<file path="config.mk">
export PLATFORM = asap7
export DESIGN_NAME = seq_det_ctrl
export DESIGN_NICKNAME = d
export VERILOG_FILES = /design/src/rtl/seq_det_ctrl.sv
export SDC_FILE = /design/constraint.sdc
export NUM_CORES = 1
export LEC_CHECK = 0
export BUFFER_PORTS_ARGS = -buffer_cell BUFx2_ASAP7_75t_R
export CAP_MARGIN = 20
export CORE_UTILIZATION = 53
export CORNER = TC
export CTS_BUF_LIST = BUFx2_ASAP7_75t_R BUFx4_ASAP7_75t_R BUFx8_ASAP7_75t_R
export CTS_CLUSTER_DIAMETER = 25
export CTS_CLUSTER_SIZE = 8
export DETAILED_ROUTE_END_ITERATION = 12
export PLACE_DENSITY = 0.8
export REMOVE_ABC_BUFFERS = 1
export SYNTH_ARGS = -nofsm -noshare
export SYNTH_HDL_FRONTEND = slang
export SYNTH_SLANG_ARGS = --single-unit
export TNS_END_PERCENT = 1
</file>
<file path="constraint.sdc">
# times in ps, capacitances in fF
create_clock -name clk -period 270 [get_ports clk]
set_clock_uncertainty 5 [all_clocks]
set_input_delay 13.5 -clock clk [delete_from_list [all_inputs] [get_ports clk]]
set_output_delay 13.5 -clock clk [all_outputs]
set_load 2 [all_outputs]
</file>
<file path="src/rtl/seq_det_ctrl.sv">
`default_nettype none
// ============================================================================
// Module  : seq_det_ctrl
// Purpose : Shifts WIDTH-bit words MSB first into a serial sequence detector
//           and counts its matches. Define SEQ_DET_CTRL_FLUSH_EN to reset the
//           detector in a LOAD cycle before every word.
// Rev     : 1.0  initial release
// ============================================================================
module seq_det_ctrl #(
  parameter int WIDTH   = 8,
  parameter int DET_LAT = 1,
  parameter int CNT_W   = 8
) (
  input  logic             clk,
  input  logic             rst,
  input  logic             in_valid,
  input  logic [WIDTH-1:0] in_data,
  output logic             in_ready,
  output logic             det_rst,
  output logic             det_inp,
  input  logic             det_outp,
  input  logic             clr_cnt,
  output logic             busy,
  output logic             word_done,
  output logic [3:0]       word_hits,
  output logic [CNT_W-1:0] match_cnt
);

  typedef enum logic [2:0] {
    IDLE  = 3'd0,
    LOAD  = 3'd1,
    SHIFT = 3'd2,
    DRAIN = 3'd3,
    DONE  = 3'd4
  } state_t;

  localparam logic [3:0]       c_SHIFT_LAST = 4'(WIDTH - 1);
  localparam logic [3:0]       c_DET_LAT    = 4'(DET_LAT);
  localparam logic [3:0]       c_DRAIN_LAST = 4'(DET_LAT - 1);
  localparam logic [CNT_W-1:0] c_CNT_MAX    = '1;

  state_t           r_state;
  logic [WIDTH-1:0] r_shift;
  logic [3:0]       r_bitcnt;
  logic [3:0]       r_hits;
  logic [3:0]       r_word_hits;
  logic [CNT_W-1:0] r_match_cnt;
  logic             w_hit;
  logic             w_to_done;

  // The first DET_LAT shift cycles still reflect the previous detector input.
  assign w_hit = det_outp &&
                 (((r_state == SHIFT) && (r_bitcnt >= c_DET_LAT)) || (r_state == DRAIN));

  assign w_to_done = ((r_state == SHIFT) && (r_bitcnt == c_SHIFT_LAST) && (DET_LAT == 0)) ||
                     ((r_state == DRAIN) && (r_bitcnt == c_DRAIN_LAST));

  always_ff @(posedge clk) begin
    if (rst) begin
      r_state     <= IDLE;
      r_shift     <= '0;
      r_bitcnt    <= '0;
      r_hits      <= '0;
      r_word_hits <= '0;
      r_match_cnt <= '0;
    end else begin
      if (clr_cnt)
        r_match_cnt <= w_hit ? CNT_W'(1) : '0;
      else if (w_hit && (r_match_cnt != c_CNT_MAX))
        r_match_cnt <= r_match_cnt + CNT_W'(1);

      if (w_hit)
        r_hits <= r_hits + 4'd1;

      // Latch the final count together with the entry into DONE so it is
      // visible alongside the word_done pulse.
      if (w_to_done)
        r_word_hits <= r_hits + {3'b000, w_hit};

      case (r_state)
        IDLE: begin
          if (in_valid) begin
            r_shift  <= in_data;
            r_hits   <= '0;
            r_bitcnt <= '0;
`ifdef SEQ_DET_CTRL_FLUSH_EN
            r_state  <= LOAD;
`else
            r_state  <= SHIFT;
`endif
          end
        end
        LOAD: r_state <= SHIFT;
        SHIFT: begin
          r_shift  <= {r_shift[WIDTH-2:0], 1'b0};
          r_bitcnt <= r_bitcnt + 4'd1;
          if (r_bitcnt == c_SHIFT_LAST) begin
            r_bitcnt <= '0;
            r_state  <= (DET_LAT == 0) ? DONE : DRAIN;
          end
        end
        DRAIN: begin
          r_bitcnt <= r_bitcnt + 4'd1;
          if (r_bitcnt == c_DRAIN_LAST)
            r_state <= DONE;
        end
        DONE:    r_state <= IDLE;
        default: r_state <= IDLE;
      endcase
    end
  end

  assign in_ready  = (r_state == IDLE);
  assign busy      = (r_state != IDLE);
  assign word_done = (r_state == DONE);
  assign det_inp   = (r_state == SHIFT) && r_shift[WIDTH-1];
  assign word_hits = r_word_hits;
  assign match_cnt = r_match_cnt;

`ifdef SEQ_DET_CTRL_FLUSH_EN
  assign det_rst = rst || (r_state == LOAD);
`else
  assign det_rst = rst;
`endif

endmodule
`default_nettype wire

</file>
==> reports/metrics.yaml, run 1 <==
status: "complete, no violations"
async_flop_share: 0
dp_hpwl_um: 339.9
multi_input_area_um2: 12.86
dieWidth_um: 8.710
clkLatencyLatePin_ps: 51
grt_max_degree: 17
die_area_um2: 75.86
ys_seq_area_frac: 0.3787
antenna_left: 0
track_usage: 0.07678
nets: 248
netlist_area_um2: 23.87
die_h_um: 8.710
drc: 0
yosysWarnings: 1
peakVddDrop_v: 0.002191
final_area_um2: 29.19
cp.required_ps: 252
synth_ff_type: "DFFHQNx1"
h-tree-depth: 2
post_drt_wl_per_cell_um: 1.567
layout_min_cycle_time_ps: 259.8
utilization: 0.6782
dp.cells: 267
grt-ovfl-total: 0
synthTopCellsByArea: "DFFHQNx1, NAND2x1, NOR2x1, AND3x1, OA211x2"
fin_crit_sh: 0.9622
rows: 24
synth-seq-cells: 31
grt_pass1_vias: 1770
rsz0062_at_grt: "no"
cts_tree: "built"
drtPass1Iterations: 3
via_count: 1798
io_buffer_count: 29
arrival_ps: 241
synthToLayoutAreaGrowth_pct: 22.30
antennaDiodeCount: 0
clk_pin_slew_ps: 31
cts_buffer_depth: 2
crit_type: "flop to output pin"
synth_top_area_cell: "DFFHQNx1"
finalMaxSlewViolations: 0
setup_violations: 0
worst_slew_pin_slew_ps: 73.39
synth.distinct_cells: 29
drv_cap: 0
start_kind: "flop"
grt_pass1_wl_um: 753
synthCells: 187
io_pins: 30
syn_avg_cell_area_um2: 0.1276
clock-root-buffer: "BUFx2"
cts.sinks: 31
gp_congestion: 0.5209
final-instance-count-excl-fill: 284
area.sequential_um2: 9.040
p_per_area_nw_per_um2: 9221
final_layout_size_suffix_gt1_frac: 0.3814
post_dp_cell_area_um2: 27.72
max-slew-margin-rel: 0.7706
cp_max_fo: 7
detail_route.iter0.violations: 23
fmax_mhz: 3849
total_power_uw: 269.2
p_leak_uw: 0.02619
routed_wirelength_um: 445
finalHoldViolations: 0
critPathCaptureType: "output pin"
holdCritPathClass: "primary input to flop"
initial_utilization: 0.5545
yosys.area.top_type_share: 0.3787
fill_cells: 232
via_per_inst: 6.331
core_area_um2: 43.04
numCtsBuffers: 5
## layer usage
metal | track usage | wire length, µm
M4 | 0.02863 | 30
M3 | 0.1542 | 221
M7 | 0 | 0
M5 | 0.03054 | 21
M2 | 0.1591 | 172
M6 | 0 | 0
## flip-flops by register name, summed over array words and instances (netlist names)
register,flops
match_cnt,8
r_bitcnt,4
r_hits,4
r_shift,8
r_state,3
word_hits,4
## cell usage after synthesis (all sizes together) (2+ instances only)
master	instances
AND2	4
AND3	15
AND4	4
AO21	3
AO221	2
AO32	2
AOI21	2
AOI211	7
BUF	12
DFFHQN	31
INV	20
NAND2	17
NOR2	16
NOR3	2
OA21	5
OA211	11
OAI21	9
OR2	4
OR3	12
OR4	2
OR5	5
## layout make-up
cell class | count | area share
inverter | 20 | 0.03047
multi-input combinational | 124 | 0.4406
timing repair buffer | 53 | 0.1444
sequential | 31 | 0.3097
tap | 48 | 0.04795
clock buffer | 8 | 0.02697
## per-stage QoR
stage / worst slack, ps / hold WS [ps] / setup TNS [ps]
final: 10.21 / 2.251 / 0
after global placement: 28.46 / 49.07 / 0
after CTS: 2.034 / 0.5213 / 0
after detailed placement: 25.50 / 49.21 / 0
after floorplan: -3.698 / 3.209 / -7.397
after global routing: 2.916 / 0.3917 / 0
## logic make-up after synthesis
group / count (synthesis) / synth area share
compound gates: 42 / 0.2199
simple gates: 82 / 0.3183
flops: 31 / 0.3787
buf+inv: 32 / 0.08308
## layout by cell type (no fill, tap or decap)
cell type and instances:
BUFx2 43, DFFHQNx1 31, INVx1 19, NAND2x1 17
NOR2x1 16, AND3x1 15, BUFx3 14, OA211x2 11
OR3x1 10, OAI21x1 9, AOI211x1 7, OR5x1 5
OA21x2 5, AND2x2 4, OR2x2 4, AND4x1 4
AO21x1 3, OR3x2 2, NOR3x1 2, OR4x1 2
AOI21x1 2, AO32x1 2, BUFx8 2, BUFx6f 2
INVx2 1, OA33x2 1, AND5x1 1, AO221x2 1
AO221x1 1
## critical path, cell delays in order, from the launching register on
cell and delay [ps]:
DFFHQNx1 61, BUFx3 27, INVx1 22, OR3x2 44, NOR2x1 12, BUFx2 22
## power by group
part	total [µW]	switching (µW)	internal (µW)	leakage, µW
registers	142	2.91	139	0.00686
clock network	92.0	44.9	47.0	0.000887
logic	35.0	18.1	16.8	0.0185
total	269	66.0	203	0.0262
## timing repair
action	4_1_cts	5_1_grt
setup buffers	0	1
hold buffers	6	2
pin swaps	0	1
endpoints found under the setup margin	1	1
endpoints found under the hold margin	10	2
resized for setup	1	0
## path summary, 6_finish.rpt
kind,slack (ps),cells past startpoint,startpoint,to
setup / recovery,10,5,r_state[0],det_inp
hold / removal,2,3,in_valid,r_state[1]
setup reg to reg,12,6,r_state[0],r_shift[4]
hold reg to reg,51,1,r_shift[0],r_shift[1]
Note: power is estimated with default switching activity, not from simulation.
==> run 2: changes to the inputs <==
--- a/constraint.sdc
+++ b/constraint.sdc
@@ -4,3 +4,3 @@
 set_input_delay 13.5 -clock clk [delete_from_list [all_inputs] [get_ports clk]]
 set_output_delay 13.5 -clock clk [all_outputs]
-set_load 2 [all_outputs]
+set_load 5 [all_outputs]
==> reports/metrics.yaml, run 2 (same netlist as run 1, synthesis figures left out) <==
pre_cts_slack_ps: 25.50
cp.required_ps: 312
clock-root-buffer: "BUFx2"
total_power_uw: 270.5
peakVddDrop_v: 0.002248
dp_hpwl_um: 339.9
cts.sinks: 31
p_leak_uw: 0.02640
gp_congestion: 0.5209
track_usage: 0.07687
io_pins: 30
p_per_area_nw_per_um2: 9238
worst_slew_pin_slew_ps: 73.77
utilization: 0.6802
finalMaxSlewViolations: 0
status: "complete, no violations"
rows: 24
die_h_um: 8.710
layout_min_cycle_time_ps: 261.9
grt_max_degree: 17
fmax_mhz: 3818
io_buffer_count: 29
synthToLayoutAreaGrowth_pct: 22.67
routed_wirelength_um: 446
grt-ovfl-total: 0
nets: 249
arrival_ps: 304
crit_chain: "BUFx3 > AND5x1 > OR5x1 > BUFx3 > OR2x2 > AO32x1"
antenna_left: 0
cts_buffer_depth: 2
die_area_um2: 75.86
cts_tree: "built"
h-tree-depth: 2
post_dp_cell_area_um2: 27.72
finalHoldViolations: 0
grt_pass1_wl_um: 756
drc: 0
final_area_um2: 29.28
crit_slowest_cell: "OR5x1"
cpMostUsedCell: "BUFx3"
clkLatencyLatePin_ps: 51
initial_utilization: 0.5545
detail_route.iter0.violations: 36
final_common_cell: "BUFx2"
start_kind: "flop"
drtPass1Iterations: 3
post_drt_wl_per_cell_um: 1.565
fin_crit_sh: 0.9700
cp_num_buf_inv: 2
cp_top_family: "simple AND/OR/NAND/NOR gates"
critPathCaptureType: "flop"
grt_pass1_vias: 1773
setup_violations: 0
via_count: 1837
max-slew-margin-rel: 0.7695
fin_ws_ps: 8.113
layout_common_cells: "BUFx2, DFFHQNx1, INVx1, NAND2x1, NOR2x1"
via_per_inst: 6.446
cpPeakStageDelay_ps: 59
drv_cap: 0
holdCritPathClass: "primary input to flop"
numCtsBuffers: 5
crit_type: "flop to flop"
core_area_um2: 43.04
dieWidth_um: 8.710
clk_pin_slew_ps: 31
cp_max_fo: 5
antennaDiodeCount: 0
final_layout_size_suffix_gt1_frac: 0.3840
run 2: tightest hold or removal path: stages:
cell and delay (ps):
BUFx2 18, OR3x1 28, AND4x1 17
run 2: path summary, 6_finish.rpt:
check,to,startpoint,slack (ps),cells past startpoint
max reg2reg,word_hits[2],r_state[0],8,6
min,r_state[1],in_valid,2,3
min reg2reg,r_shift[1],r_shift[0],52,1
max,word_hits[2],r_state[0],8,6
run 2: what timing repair did:
item                                    4_1_cts  5_1_grt
cloned                                        0        0
endpoints found under the hold margin        10        2
hold buffers                                  6        2
resized for setup                             1        0
pin swaps                                     1        0
endpoints found under the setup margin        1        1
setup buffers                                 1        1
run 2: layout make-up:
type	instances	area [µm²]
Fill cell	230	13.76
Multi-Input combinational cell	124	12.86
Sequential cell	31	9.040
Timing Repair Buffer	54	4.301
Tap cell	48	1.400
Inverter	20	0.8894
Clock buffer	8	0.7873
run 2: power by group:
part / switching [µW] / total (µW) / internal, µW
logic: 19.4 / 36.3 / 16.9
registers: 2.86 / 142 / 139
clock network: 45.0 / 92.0 / 47.0
run 2: metal layers:
layer	up-vias	part of all wire	wire, µm	GRT usage
M2	949	0.37	167	0.1610
M5	0	0.043	19	0.03054
M1	756	-	-	-
M3	108	0.49	219	0.1530
M7	-	0	0	0
M4	24	0.090	40	0.02863
M6	0	0	0	0
run 2: per-stage QoR:
step	setup TNS, ps	hold WS (ps)	std cells
after floorplan	-7.397	3.209	175
final	0	2.201	285
after global placement	0	49.07	267
after global routing	-0.8019	0.3917	285
after detailed placement	0	49.21	267
after CTS	0	0.5213	282
